`config.mk`:
```
export PLATFORM = ihp-sg13g2
export DESIGN_NAME = cpu_ctrl_fsm
export DESIGN_NICKNAME = d
export VERILOG_FILES = /design/src/rtl/cpu_ctrl_fsm.sv
export SDC_FILE = /design/constraint.sdc
export NUM_CORES = 1
export LEC_CHECK = 0
export BUFFER_PORTS_ARGS = -buffer_cell sg13g2_buf_2
export CAP_MARGIN = 20
export CORE_MARGIN = 20
export CORE_UTILIZATION = 50
export CTS_CLUSTER_DIAMETER = 60
export CTS_CLUSTER_SIZE = 4
export DETAILED_ROUTE_END_ITERATION = 10
export PLACE_DENSITY = 0.76
export SYNTH_ARGS = -nofsm -noshare
export SYNTH_HDL_FRONTEND = slang
export SYNTH_SLANG_ARGS = --single-unit
```
`constraint.sdc`:
```
create_clock -name clk -period 1.1 [get_ports clk]
set_input_delay 0.165 -clock clk [delete_from_list [all_inputs] [get_ports clk]]
set_output_delay 0.165 -clock clk [all_outputs]
set_load 0.005 [all_outputs]
```
`src/rtl/cpu_ctrl_fsm.sv`:
```
// rtl/cpu_ctrl_fsm.sv - hardwired fetch/decode/execute control unit for the 8-bit CPU
//
// Purpose: Moore FSM that sequences the datapath one state per clock. It provides
//          free-run or single-step operation. All controls decode from the state
//          register only.
// Ports:
//   clk, rst               clock, synchronous active-high reset
//   ir[IR_W-1:0]           instruction register (opcode ir[3:0], legal only if upper bits are 0)
//   z                      datapath zero flag
//   run_mode, step         1=free-run / 0=single-step; step is a level, edge-detected here
//   read, write            memory strobes
//   arload..zload          register load/increment controls
//   pcbus..busmem          bus drivers
//   alu_op[2:0]            ALU function (000 outside ALU states)
//   state_code[ST_W-1:0]   current state, for display
//   instr_done             high in the last state of every instruction
module cpu_ctrl_fsm #(
  parameter int IR_W = 8,
  parameter int ST_W = 6
) (
  input  logic            clk,
  input  logic            rst,
  input  logic [IR_W-1:0] ir,
  input  logic            z,
  input  logic            run_mode,
  input  logic            step,
  output logic            read,
  output logic            write,
  output logic            arload,
  output logic            arinc,
  output logic            pcinc,
  output logic            pcload,
  output logic            drload,
  output logic            trload,
  output logic            irload,
  output logic            rload,
  output logic            acload,
  output logic            zload,
  output logic            pcbus,
  output logic            drhbus,
  output logic            drlbus,
  output logic            trbus,
  output logic            rbus,
  output logic            acbus,
  output logic            membus,
  output logic            busmem,
  output logic [2:0]      alu_op,
  output logic [ST_W-1:0] state_code,
  output logic            instr_done
);

  localparam logic [ST_W-1:0] S_WAIT   = ST_W'(0);
  localparam logic [ST_W-1:0] S_FETCH1 = ST_W'(1);
  localparam logic [ST_W-1:0] S_FETCH2 = ST_W'(2);
  localparam logic [ST_W-1:0] S_FETCH3 = ST_W'(3);
  localparam logic [ST_W-1:0] S_NOP1   = ST_W'(4);
  localparam logic [ST_W-1:0] S_LDAC1  = ST_W'(5);
  localparam logic [ST_W-1:0] S_LDAC2  = ST_W'(6);
  localparam logic [ST_W-1:0] S_LDAC3  = ST_W'(7);
  localparam logic [ST_W-1:0] S_LDAC4  = ST_W'(8);
  localparam logic [ST_W-1:0] S_LDAC5  = ST_W'(9);
  localparam logic [ST_W-1:0] S_STAC1  = ST_W'(10);
  localparam logic [ST_W-1:0] S_STAC2  = ST_W'(11);
  localparam logic [ST_W-1:0] S_STAC3  = ST_W'(12);
  localparam logic [ST_W-1:0] S_STAC4  = ST_W'(13);
  localparam logic [ST_W-1:0] S_STAC5  = ST_W'(14);
  localparam logic [ST_W-1:0] S_MVAC1  = ST_W'(15);
  localparam logic [ST_W-1:0] S_MOVR1  = ST_W'(16);
  localparam logic [ST_W-1:0] S_JUMP1  = ST_W'(17);
  localparam logic [ST_W-1:0] S_JUMP2  = ST_W'(18);
  localparam logic [ST_W-1:0] S_JUMP3  = ST_W'(19);
  localparam logic [ST_W-1:0] S_JMPZY1 = ST_W'(20);
  localparam logic [ST_W-1:0] S_JMPZY2 = ST_W'(21);
  localparam logic [ST_W-1:0] S_JMPZY3 = ST_W'(22);
  localparam logic [ST_W-1:0] S_JMPZN1 = ST_W'(23);
  localparam logic [ST_W-1:0] S_JMPZN2 = ST_W'(24);
  localparam logic [ST_W-1:0] S_JPNZY1 = ST_W'(25);
  localparam logic [ST_W-1:0] S_JPNZY2 = ST_W'(26);
  localparam logic [ST_W-1:0] S_JPNZY3 = ST_W'(27);
  localparam logic [ST_W-1:0] S_JPNZN1 = ST_W'(28);
  localparam logic [ST_W-1:0] S_JPNZN2 = ST_W'(29);
  localparam logic [ST_W-1:0] S_ADD1   = ST_W'(30);
  localparam logic [ST_W-1:0] S_SUB1   = ST_W'(31);
  localparam logic [ST_W-1:0] S_INAC1  = ST_W'(32);
  localparam logic [ST_W-1:0] S_CLAC1  = ST_W'(33);
  localparam logic [ST_W-1:0] S_AND1   = ST_W'(34);
  localparam logic [ST_W-1:0] S_OR1    = ST_W'(35);
  localparam logic [ST_W-1:0] S_XOR1   = ST_W'(36);
  localparam logic [ST_W-1:0] S_NOT1   = ST_W'(37);
  localparam logic [ST_W-1:0] S_DEC    = ST_W'(38);

  logic [ST_W-1:0] r_state;
  logic            r_step_q;
  logic [ST_W-1:0] w_next;
  logic            w_step_rise;
  logic            w_legal_op;
  logic [ST_W-1:0] w_after_instr;

  assign w_step_rise   = step & ~r_step_q;
  assign w_legal_op    = (ir[IR_W-1:4] == '0);
  // run_mode is only looked at here (final states) and in WAIT
  assign w_after_instr = run_mode ? S_FETCH1 : S_WAIT;

  always_ff @(posedge clk) begin
    if (rst) begin
      r_state  <= S_WAIT;
      r_step_q <= 1'b0;
    end else begin
      r_state  <= w_next;
      r_step_q <= step;
    end
  end

  always_comb begin
    w_next = S_WAIT;
    case (r_state)
      S_WAIT:   w_next = (run_mode || w_step_rise) ? S_FETCH1 : S_WAIT;
      S_FETCH1: w_next = S_FETCH2;
      S_FETCH2: w_next = S_FETCH3;
      S_FETCH3: w_next = S_DEC;
      S_DEC: begin
        if (!w_legal_op) begin
          w_next = S_NOP1;
        end else begin
          case (ir[3:0])
            4'h0:    w_next = S_NOP1;
            4'h1:    w_next = S_LDAC1;
            4'h2:    w_next = S_STAC1;
            4'h3:    w_next = S_MVAC1;
            4'h4:    w_next = S_MOVR1;
            4'h5:    w_next = S_JUMP1;
            4'h6:    w_next = z ? S_JMPZY1 : S_JMPZN1;
            4'h7:    w_next = z ? S_JPNZN1 : S_JPNZY1;
            4'h8:    w_next = S_ADD1;
            4'h9:    w_next = S_SUB1;
            4'hA:    w_next = S_INAC1;
            4'hB:    w_next = S_CLAC1;
            4'hC:    w_next = S_AND1;
            4'hD:    w_next = S_OR1;
            4'hE:    w_next = S_XOR1;
            default: w_next = S_NOT1;
          endcase
        end
      end
      S_LDAC1:  w_next = S_LDAC2;
      S_LDAC2:  w_next = S_LDAC3;
      S_LDAC3:  w_next = S_LDAC4;
      S_LDAC4:  w_next = S_LDAC5;
      S_STAC1:  w_next = S_STAC2;
      S_STAC2:  w_next = S_STAC3;
      S_STAC3:  w_next = S_STAC4;
      S_STAC4:  w_next = S_STAC5;
      S_JUMP1:  w_next = S_JUMP2;
      S_JUMP2:  w_next = S_JUMP3;
      S_JMPZY1: w_next = S_JMPZY2;
      S_JMPZY2: w_next = S_JMPZY3;
      S_JMPZN1: w_next = S_JMPZN2;
      S_JPNZY1: w_next = S_JPNZY2;
      S_JPNZY2: w_next = S_JPNZY3;
      S_JPNZN1: w_next = S_JPNZN2;
      S_NOP1, S_LDAC5, S_STAC5, S_MVAC1, S_MOVR1, S_JUMP3,
      S_JMPZY3, S_JMPZN2, S_JPNZY3, S_JPNZN2,
      S_ADD1, S_SUB1, S_INAC1, S_CLAC1, S_AND1, S_OR1, S_XOR1, S_NOT1:
                w_next = w_after_instr;
      default:  w_next = S_WAIT;  // illegal codes recover to WAIT
    endcase
  end

  assign state_code = r_state;

  always_comb begin
    read = 1'b0;   write = 1'b0;  arload = 1'b0; arinc = 1'b0;
    pcinc = 1'b0;  pcload = 1'b0; drload = 1'b0; trload = 1'b0;
    irload = 1'b0; rload = 1'b0;  acload = 1'b0; zload = 1'b0;
    pcbus = 1'b0;  drhbus = 1'b0; drlbus = 1'b0; trbus = 1'b0;
    rbus = 1'b0;   acbus = 1'b0;  membus = 1'b0; busmem = 1'b0;
    alu_op = 3'b000;
    instr_done = 1'b0;
    case (r_state)
      S_FETCH1: begin pcbus = 1'b1; arload = 1'b1; end
      S_FETCH2: begin read = 1'b1; membus = 1'b1; drload = 1'b1; pcinc = 1'b1; end
      S_FETCH3: begin irload = 1'b1; pcbus = 1'b1; arload = 1'b1; end
      S_NOP1:   instr_done = 1'b1;
      S_LDAC1, S_STAC1: begin
        read = 1'b1; membus = 1'b1; drload = 1'b1; pcinc = 1'b1; arinc = 1'b1;
      end
      S_LDAC2, S_STAC2: begin
        read = 1'b1; membus = 1'b1; drload = 1'b1; trload = 1'b1; pcinc = 1'b1;
      end
      S_LDAC3, S_STAC3: begin drhbus = 1'b1; trbus = 1'b1; arload = 1'b1; end
      S_LDAC4:  begin read = 1'b1; membus = 1'b1; drload = 1'b1; end
      S_LDAC5:  begin drlbus = 1'b1; acload = 1'b1; instr_done = 1'b1; end
      S_STAC4:  begin acbus = 1'b1; drload = 1'b1; end
      S_STAC5:  begin drlbus = 1'b1; busmem = 1'b1; write = 1'b1; instr_done = 1'b1; end
      S_MVAC1:  begin acbus = 1'b1; rload = 1'b1; instr_done = 1'b1; end
      S_MOVR1:  begin rbus = 1'b1; acload = 1'b1; instr_done = 1'b1; end
      S_JUMP1, S_JMPZY1, S_JPNZY1: begin
        read = 1'b1; membus = 1'b1; drload = 1'b1; arinc = 1'b1;
      end
      S_JUMP2, S_JMPZY2, S_JPNZY2: begin
        read = 1'b1; membus = 1'b1; drload = 1'b1; trload = 1'b1;
      end
      S_JUMP3, S_JMPZY3, S_JPNZY3: begin
        drhbus = 1'b1; trbus = 1'b1; pcload = 1'b1; instr_done = 1'b1;
      end
      // untaken branch: step PC over the 2-byte target address
      S_JMPZN1, S_JPNZN1: pcinc = 1'b1;
      S_JMPZN2, S_JPNZN2: begin pcinc = 1'b1; instr_done = 1'b1; end
      S_ADD1, S_SUB1, S_AND1, S_OR1, S_XOR1: begin
        rbus = 1'b1; acload = 1'b1; zload = 1'b1; instr_done = 1'b1;
        alu_op = 3'(r_state - S_ADD1);
      end
      // single-operand ALU ops take nothing from the bus
      S_INAC1, S_CLAC1, S_NOT1: begin
        acload = 1'b1; zload = 1'b1; instr_done = 1'b1;
        alu_op = 3'(r_state - S_ADD1);
      end
      default: ;
    endcase
  end

endmodule

```
==> results of run 1 <==
-- where the power goes --
| part | switching [mW] | internal, mW |
|---|---|---|
| clock | 0.0565 | 0.0565 |
| sequential | 0.0330 | 0.397 |
| combinational | 0.602 | 0.559 |
| total | 0.692 | 1.01 |
-- sequential cells by signal, indices dropped and copies added, names as in the netlist --
signal	count
r_step_q	1
state_code	6
-- synth_stat cells (all sizes together) --
cell,instances
tiehi,1
o21ai,26
nand2,15
nand2b,8
dfrbpq,7
buf,19
a22oi,9
nor2,15
and3,3
nor3,6
xor2,2
nand4,2
nor2b,17
nor4,5
a221oi,2
inv,9
a21oi,21
a21o,4
mux2,2
or2,9
and2,11
nand3b,1
nand3,7
-- kinds of logic after synthesis --
logic type | Yosys count
AO/OA/AOI/OAI | 62
XOR/XNOR | 2
buffers and inverters | 28
flip-flops | 7
multiplexers | 2
other | 1
AND/OR/NAND/NOR | 99
-- area by class of cell --
| type | instances | area [um^2] | share of cell area, % |
|---|---|---|---|
| clock buffers | 3 | 27.2 | 0.818 |
| clock inverters | 1 | 5.44 | 0.164 |
| inverters | 9 | 54.4 | 1.64 |
| multi-input cells | 165 | 1730 | 52.0 |
| flip-flops and latches | 7 | 352 | 10.6 |
| tie cells | 7 | 50.8 | 1.53 |
| repair buffers | 124 | 1110 | 33.3 |
-- worst max-delay path, stage by stage (launching register included) --
cell,delay (ns)
dfrbpq_1,0.18
buf_2,0.09
buf_1,0.09
nor3_1,0.15
a221oi_1,0.10
o21ai_1,0.19
or2_2,0.13
buf_2,0.07
-- stage by stage --
stage          hold slack, ns  area [um^2]  power (mW)  util [%]
3_3_place_gp            0.285         2840        1.30      66.1
5_1_grt                 0.126         3330        1.82      77.6
4_1_cts                 0.131         3120        1.56      72.7
3_5_place_dp            0.286         2840        1.31      66.1
2_1_floorplan           0.218         2310        1.01         -
6_report                0.132         3330        1.70      77.6
-- routing by layer --
layer   vias up  track usage, %  part of all wire (%)
Metal5        -               0                     0
Metal4        0          0.0870                   7.8
Metal2      887            21.1                    50
Metal3      109            11.5                    42
Metal1      917               -                     -
-- timing repair --
action / CTS / global route
hold buffers: 0 / 0
setup buffers: 17 / 10
endpoints found under the setup margin: 25 / 30
gates resized for setup: 29 / 30
pin swaps: 12 / 16
-- final timing paths --
check           startpoint             to
min reg2reg  state_code[5]  state_code[0]
min                    rst       r_step_q
max reg2reg  state_code[0]  state_code[4]
max          state_code[0]     instr_done
==> out/qor.txt, run 1 <==
Tap Cells = 0
flop2flop setup slack = -0.12 ns
DIE AREA = 0.0115 mm^2
Skew-Pair Late Insertion Delay = 0.15 ns
Layout Cells excl Fill = 316
CTS buffer count = 3
Hold Path Class = primary input to flop
Worst-path clk slew = 0.04 ns
register area share after synthesis = 15.1%
post-synthesis xor/xnor area fraction = 1.28%
Syn Std Cell Area = 0.00226 mm^2
Chip Height = 107 um
via count = 1913
max-cap violations = 0
P_leak = 86.2 nW
commonest cells after routing, fill and taps aside = 64 x buf_2, 56 x buf_1, 26 x o21ai_1, 12 x nor2b_1
CTS tree = done
diode count = 0
DR vias/cell = 6.05
placed cells = 286
root buf cell = buf_2
dominant cells by area after synthesis = dfrbpq_1 15%, o21ai_1 10%, a21oi_1 8.4%, nor2b_1 6.0%, buf_8 5.2%
Filler cells = 200
share of layout cells above drive strength 1 = 36.4%
period utilization = 120%
final worst slack = -0.222 ns
largest net degree at the start of global routing = 9
PortBufs = 42
GRT Total Usage = 7.86%
synthesized area per cell = 11.3 um^2
row count = 17
Ports = 43
Req. time, crit path = 0.94 ns
Final Hold Vio Count = 0
Initial DRC Count = 138
crit-path max FO = 4
Fin Clk Skew = 0.00388 ns
vias in the first global route = 1637
pwr dens = 512 mW/mm^2
Metal3 routed WL = 2.93 mm
largest family of logic cells by synthesized area = simple AND/OR/NAND/NOR gates
Final Critical Period = 1.32 ns
clock sinks = 7
Metal2 wire length = 3.49 mm
H-tree lvl count = 1
DP HPWL = 4.82 mm
CTS max path bufs = 2
grt ovf = 0
area delta synth->final = 46.9%
failing checks = negative setup slack
Post-DRT Antenna Nets = 0
Post-Route WL = 6.97 mm
endpoints failing setup = 25
routability cong. = 0.527
WHS Path Cells = 2
most common cell after layout, fill and taps aside = buf_2
Initial DRT Pass Iterations = 4
Starting Density = 52.8%
average wire per standard cell = 22.1 um
Synth area leader = dfrbpq_1
setup tns final = -2.62 ns
share of Yosys cell area claimed by the top area cell type = 15.1%
Setup crit end kind = primary output
Post-Synthesis Cells = 201
initial antenna violation count = 0
Die X-Extent = 107 um
Slew headroom = 91.6%
Worst Tran Pin Value = 0.210 ns
fin nets = 330
WL Metal4 = 546 um
post-synthesis simple-gate area fraction = 40.2%
WS Path Type = flop to primary output
first-pass GRT wire length = 10.1 mm
status = finished with violations
Setup Slack @ Placement = -0.0107 ns
Max Slew Vio Count = 0
Core Box Area = 0.00429 mm^2
Register-to-Register Path Depth = 10
max-fanout violation count = 0
RSZ-0062 raised after global routing = yes
Distinct cells, synth = 33
Worst EP arrival = 1.16 ns
mux cell area share after synthesis = 1.60%
Achievable Freq = 756 MHz
warnings from Yosys = 1
Compound-Gate Fraction of Synth Area = 26.7%
Max rail drop VDD = 8.60 mV
residual DRC count = 0
number of synthesized register bits = 7
Worst setup SP type = flop
No activity file was read; power rests on OpenSTA's default activity.
==> run 2: changes to the inputs <==
--- a/config.mk
+++ b/config.mk
@@ -5,6 +5,7 @@
 export SDC_FILE = /design/constraint.sdc
 export NUM_CORES = 1
 export LEC_CHECK = 0
+export ABC_AREA = 1
 export BUFFER_PORTS_ARGS = -buffer_cell sg13g2_buf_2
 export CAP_MARGIN = 20
 export CORE_MARGIN = 20
@@ -12,7 +13,7 @@
 export CTS_CLUSTER_DIAMETER = 60
 export CTS_CLUSTER_SIZE = 4
 export DETAILED_ROUTE_END_ITERATION = 10
-export PLACE_DENSITY = 0.76
+export PLACE_DENSITY = 0.78
 export SYNTH_ARGS = -nofsm -noshare
 export SYNTH_HDL_FRONTEND = slang
 export SYNTH_SLANG_ARGS = --single-unit
==> run 2 against run 1 <==
Effect of this change:
- critical path depth up 3
- flip-flop and latch count unchanged
- worst hold slack got worse by 0.00094 ns
- the flow still finishes with violations (negative setup slack)
- die area fell by 7.4%
- count of clock-buffer cells in the layout unchanged
==> out/qor.txt, run 2 <==
CP max stage delay = 0.24 ns
setup tns final = -5.50 ns
residual DRC count = 0
initial antenna violation count = 0
Synth area leader = dfrbpq_1
Initial DRC Count = 211
number of synthesized register bits = 7
root buf cell = buf_2
Worst EP arrival = 1.31 ns
max reg flops = 6
PortBufs = 42
crit-path cells = inv_2 > nor2_2 > buf_1 > nand2_2 > nand2_2 > nand2_2 > nor2b_2 > buf_1 > nor2_1 > buf_2
warnings from Yosys = 1
share of layout cells above drive strength 1 = 35.1%
Slew headroom = 91.6%
via count = 2054
max-fanout violation count = 0
largest net degree at the start of global routing = 8
Post-synth top cells = 45 x nand2_1, 32 x nor2_1, 21 x nand3_1
CTS tree = done
Achievable Freq = 679 MHz
vias in the first global route = 1739
Worst Tran Pin Value = 0.210 ns
row count = 16
Distinct cells, synth = 27
share of Yosys cell area claimed by the top area cell type = 17.1%
Core Box Area = 0.00380 mm^2
Post-Synthesis Cells = 200
grt ovf = 0
fin nets = 359
Worst setup SP type = flop
DIE AREA = 0.0107 mm^2
top-count cell post-synth = nand2_1
dominant cells by area after synthesis = dfrbpq_1 17%, nand2_1 16%, nor2_1 12%, nand3_1 9.5%, nor2_2 5.4%
Setup Slack @ Placement = -0.0865 ns
diode count = 0
DR vias/cell = 5.95
Worst-path clk slew = 0.06 ns
crit-path max FO = 6
pwr dens = 483 mW/mm^2
Die X-Extent = 103 um
Chip Height = 103 um
Worst path top cell family by delay = simple AND/OR/NAND/NOR gates
most common cell after layout, fill and taps aside = buf_1
synthesized area per cell = 10.0 um^2
GRT Total Usage = 8.78%
flop2flop setup slack = -0.24 ns
WP buf/inv = 4
commonest cells after routing, fill and taps aside = 83 x buf_1, 57 x buf_2, 34 x nand2_1, 22 x nor2_1, 21 x nand3_1
Post-DRT Antenna Nets = 0
Final Critical Period = 1.47 ns
WS Path Type = flop to primary output
area delta synth->final = 62.3%
P_leak = 61.3 nW
final worst slack = -0.373 ns
status = finished with violations
Starting Density = 52.6%
Fin Clk Skew = 0.0141 ns
Skew-Pair Late Insertion Delay = 0.16 ns
crit-path most repeated cell = nand2_2
Most used DFF post-synth = dfrbpq_1
Seq. cell area = 350 um^2
CTS buffer count = 3
Tap Cells = 0
Hold Startpoint = rst
DP HPWL = 5.08 mm
clock sinks = 7
CTS max path bufs = 2
endpoints failing setup = 29
Filler cells = 159
Layout Cells excl Fill = 345
max-cap violations = 0
Ports = 43
first-pass GRT wire length = 10.6 mm
crit path launch = state_code[0]
Non-Filler Cell Area, Final = 0.00325 mm^2
area occupied by multi-input gates = 0.00150 mm^2
Post-Route WL = 8.02 mm
Max rail drop VDD = 9.85 mV
RSZ-0062 raised after global routing = yes
failing checks = negative setup slack
register area share after synthesis = 17.1%
routability cong. = 0.525
Slowest cell on crit path = dfrbpq_2
Syn Std Cell Area = 0.00200 mm^2
period utilization = 134%
Setup crit end kind = primary output
fin util = 85.4%
Max Slew Vio Count = 0
placed inst area = 0.00287 mm^2
Worst R2R Start = state_code[2]
Initial DRT Pass Iterations = 5
placed cells = 310
Hold Path Class = primary input to flop
average wire per standard cell = 23.2 um
Req. time, crit path = 0.94 ns
Final Hold Vio Count = 0
H-tree lvl count = 1
## run 2: per-layer routing
metal	share of wire, %	vias up	GRT usage (%)	wire [um]
Metal4	15	4	0.552	1220
Metal2	46	930	24.9	3690
Metal3	38	203	11.6	3080
Metal5	0.34	-	0	27
Metal1	-	917	-	-
## run 2: power by group
part           internal (mW)  switching (mW)
Sequential             0.400          0.0280
Combinational          0.439           0.577
Clock                 0.0568          0.0666
## run 2: final timing paths
| kind | end | depth (start not counted) |
|---|---|---|
| setup / recovery | alu_op[1] | 10 |
| hold / removal | r_step_q | 2 |
| setup reg to reg | state_code[3] | 9 |
| hold reg to reg | state_code[5] | 5 |
## run 2: per-stage QoR
stage          hold WS, ns  total power, mW
2_1_floorplan        0.218            0.930
3_3_place_gp         0.291             1.23
3_5_place_dp         0.294             1.24
4_1_cts              0.137             1.42
5_1_grt              0.131             1.64
6_report             0.131             1.57
## run 2: cells by family (layout without fill, tap and decap cells)
family,count (synthesis),after routing,synth area share (%)
compound gates,13,13,5.89
xor+xnor,2,2,1.45
buf+inv,31,170,12.2
flops,7,7,17.1
other cells,1,7,0.363
simple gates,146,146,62.9
## run 2: repair_timing
action / 4_1_cts / 5_1_grt
pin swaps: 11 / 13
setup buffers: 17 / 16
hold buffers: 0 / 0
setup endpoints to repair: 30 / 30
gates resized for setup: 14 / 25
## run 2: cell type report
type	count	share of cell area (%)
sequential	7	10.8
tie	7	1.56
inverter	27	5.53
clock inverter	1	0.168
timing repair buffer	139	35.1
multi-input combinational	161	46.0
clock buffer	3	0.838
==> run 3: changes to the inputs <==
--- a/config.mk
+++ b/config.mk
@@ -8,12 +8,14 @@
 export ABC_AREA = 1
 export BUFFER_PORTS_ARGS = -buffer_cell sg13g2_buf_2
 export CAP_MARGIN = 20
+export CELL_PAD_IN_SITES_DETAIL_PLACEMENT = 1
+export CELL_PAD_IN_SITES_GLOBAL_PLACEMENT = 1
 export CORE_MARGIN = 20
-export CORE_UTILIZATION = 50
+export CORE_UTILIZATION = 37
 export CTS_CLUSTER_DIAMETER = 60
 export CTS_CLUSTER_SIZE = 4
 export DETAILED_ROUTE_END_ITERATION = 10
-export PLACE_DENSITY = 0.78
+export PLACE_DENSITY_LB_ADDON = 0.1
 export SYNTH_ARGS = -nofsm -noshare
 export SYNTH_HDL_FRONTEND = slang
 export SYNTH_SLANG_ARGS = --single-unit
==> run 3 against run 2 <==
Effect of this change:
- the run now fails in clock tree synthesis
- synthesized cell count unchanged
- area after synthesis is the same
==> out/qor.txt, run 3 <==
Syn Std Cell Area = 0.00200 mm^2
Starting Density = 40.3%
CTS max path bufs = 2
clock sinks = 7
Ports = 43
Setup Slack @ Placement = -0.162 ns
root buf cell = buf_4
CTS buffer count = 3
Fail Step = clock tree synthesis
Post-synth top cells = 45 x nand2_1, 32 x nor2_1, 21 x nand3_1
Most used DFF post-synth = dfrbpq_1
number of synthesized register bits = 7
Die X-Extent = 114 um
H-tree lvl count = 1
dominant cells by area after synthesis = dfrbpq_1 17%, nand2_1 16%, nor2_1 12%, nand3_1 9.5%, nor2_2 5.4%
# hold bufs at CTS = 0
register area share after synthesis = 17.1%
status = stopped before the end
placed inst area = 0.00296 mm^2
synthesized area per cell = 10.0 um^2
post-cts resize count = 45
Post-Synthesis Cells = 200
Setup Buffers After CTS = 42
Synth area leader = dfrbpq_1
routability cong. = 0.509
share of Yosys cell area claimed by the top area cell type = 17.1%
DP HPWL = 5.92 mm
top-count cell post-synth = nand2_1
error msg = [ERROR DPL-0033] detailed placement checks failed during check placement.
Distinct cells, synth = 27
Chip Height = 114 um
warnings from Yosys = 1
PortBufs = 42
row count = 18
## run 3: cell families after synthesis
| kind of cell | synth area share, % |
|---|---|
| AO/OA/AOI/OAI | 5.89 |
| XOR/XNOR | 1.45 |
| buffers and inverters | 12.2 |
| flip-flops | 17.1 |
| other | 0.363 |
| AND/OR/NAND/NOR | 62.9 |
## run 3: through the flow
| step | util (%) | std cells |
|---|---|---|
| after detailed placement | 59.5 | 321 |
| after global placement | 59.5 | 321 |
| after floorplan | - | 206 |
==> run 4: changes to the inputs <==
==> config.mk (replaced) <==
export PLATFORM = ihp-sg13g2
export DESIGN_NAME = cpu_ctrl_fsm
export DESIGN_NICKNAME = d
export VERILOG_FILES = /design/src/rtl/cpu_ctrl_fsm.sv
export SDC_FILE = /design/constraint.sdc
export NUM_CORES = 1
export LEC_CHECK = 0
export ABC_AREA = 1
export BUFFER_PORTS_ARGS = -buffer_cell sg13g2_buf_2
export CAP_MARGIN = 20
export CORE_AREA = 20 20 111 114
export DETAILED_ROUTE_END_ITERATION = 10
export DIE_AREA = 0 0 131 134
export PLACE_DENSITY_LB_ADDON = 0.15
export SYNTH_ARGS = -nofsm -noshare
export SYNTH_HDL_FRONTEND = slang
export SYNTH_SLANG_ARGS = --single-unit
==> run 4 against run 3 <==
Effect of this change:
- the flow now finishes, with violations (negative setup slack)
==> out/qor.txt, run 4 (same netlist as run 2, synthesis figures left out) <==
DP HPWL = 5.41 mm
WP buf/inv = 4
DIE AREA = 0.0176 mm^2
GRT Total Usage = 5.16%
Metal3 routed WL = 2.90 mm
share of layout cells above drive strength 1 = 39.0%
Skew-Pair Late Insertion Delay = 0.16 ns
via count = 1738
placed inst area = 0.00301 mm^2
pwr dens = 452 mW/mm^2
crit-path max FO = 7
placed cells = 324
Worst path top cell family by delay = simple AND/OR/NAND/NOR gates
most common cell after layout, fill and taps aside = buf_1
fin util = 42.9%
endpoints failing setup = 27
Post-DRT Antenna Nets = 0
Worst Tran Pin Value = 0.185 ns
Max rail drop VDD = 5.01 mV
Final Hold Vio Count = 0
Slowest cell on crit path = dfrbpq_2
max-fanout violation count = 0
Hold Startpoint = rst
clock sinks = 7
Slew headroom = 92.6%
Die X-Extent = 131 um
CTS buffer count = 3
average wire per standard cell = 18.4 um
diode count = 0
commonest cells after routing, fill and taps aside = 97 x buf_1, 59 x buf_2, 28 x nand2_1, 24 x nand2_2, 24 x nor2_2
CTS max path bufs = 2
vias in the first global route = 1806
Worst EP arrival = 1.12 ns
grt ovf = 0
Fin Clk Skew = 0.00101 ns
P_leak = 299 nW
Starting Density = 24.3%
failing checks = negative setup slack
Hold Path Class = primary input to flop
Req. time, crit path = 0.94 ns
Tap Cells = 0
gr busiest metal = Metal2
area occupied by multi-input gates = 0.00154 mm^2
WL Metal4 = 260 um
Ports = 43
initial antenna violation count = 0
Post-Route WL = 6.74 mm
area delta synth->final = 76.4%
root buf cell = buf_4
period utilization = 117%
max-cap violations = 0
largest net degree at the start of global routing = 8
CP max stage delay = 0.20 ns
Filler cells = 619
RSZ-0062 raised after global routing = yes
PortBufs = 42
CTS tree = done
fin nets = 381
row count = 24
Metal3 Use GR = 7.83%
Worst-path clk slew = 0.03 ns
crit path launch = state_code[1]
Max Slew Vio Count = 0
GR Util Metal4 = 0%
first-pass GRT wire length = 10.5 mm
final worst slack = -0.188 ns
Worst setup SP type = flop
Final Critical Period = 1.29 ns
Chip Height = 134 um
Initial DRC Count = 88
GR Util Metal2 = 13.6%
Seq. cell area = 354 um^2
routability cong. = 0.514
Setup Slack @ Placement = -0.126 ns
H-tree lvl count = 1
Setup crit end kind = primary output
crit-path cells = buf_8 > inv_8 > nor2_2 > buf_1 > nand3_1 > o21ai_1 > nor2_2 > nand3_1 > buf_2
residual DRC count = 0
Metal2 wire length = 3.58 mm
Worst R2R Start = state_code[1]
Core Box Area = 0.00823 mm^2
smallest hold slack = 0.125 ns
Non-Filler Cell Area, Final = 0.00353 mm^2
max reg flops = 6
WS Path Type = flop to primary output
Achievable Freq = 777 MHz
Layout Cells excl Fill = 367
DR vias/cell = 4.74
status = finished with violations
Initial DRT Pass Iterations = 4
==> run 4: worst register-to-register path, stage delays in order, from the launching register on <==
cell	delay, ns
dfrbpq_2	0.20
buf_8	0.09
inv_8	0.03
nor2_2	0.13
nand3_1	0.17
buf_1	0.12
nand3_1	0.06
nor2_2	0.04
nor2b_1	0.08
nand2_2	0.03
nand2b_2	0.10
nor2_1	0.07
==> run 4: worst paths after layout <==
path / to / slack, ns / cells after the start
worst max register to register: state_code[1] / -0.14 / 11
worst min register to register: state_code[2] / 0.59 / 5
worst min-delay path: r_step_q / 0.12 / 2
worst max-delay path: drload / -0.19 / 9
==> run 4: cell type report <==
cell class / instances / area share (%)
Multi-Input combinational cell: 161 / 43.6
Timing Repair Buffer: 161 / 38.2
Sequential cell: 7 / 10.0
Inverter: 27 / 5.34
Tie cell: 7 / 1.44
Clock buffer: 3 / 1.23
Clock inverter: 1 / 0.154
==> run 4: repair_timing <==
action,in CTS,in global routing
endpoints found under the setup margin,30,30
hold buffers,0,0
cloned,0,0
gates resized for setup,38,21
pin swaps,18,19
setup buffers,30,12
==> run 4: stage by stage <==
| stage | TNS [ns] | power [mW] |
|---|---|---|
| 2_1_floorplan | 0 | 0.930 |
| 3_3_place_gp | -1.65 | 1.29 |
| 3_5_place_dp | -1.21 | 1.28 |
| 4_1_cts | -2.88 | 1.56 |
| 5_1_grt | -5.58 | 1.72 |
| 6_report | -3.34 | 1.60 |
==> run 4: per-layer routing <==
layer / vias to the layer above / share of wire (%)
Metal2: 735 / 53
Metal4: 0 / 3.9
Metal1: 962 / -
Metal3: 41 / 43
Metal5: - / 0
==> run 4: where the power goes <==
| part | internal (mW) | switching, mW |
|---|---|---|
| Sequential | 0.404 | 0.0231 |
| Combinational | 0.469 | 0.540 |
| Clock | 0.102 | 0.0585 |
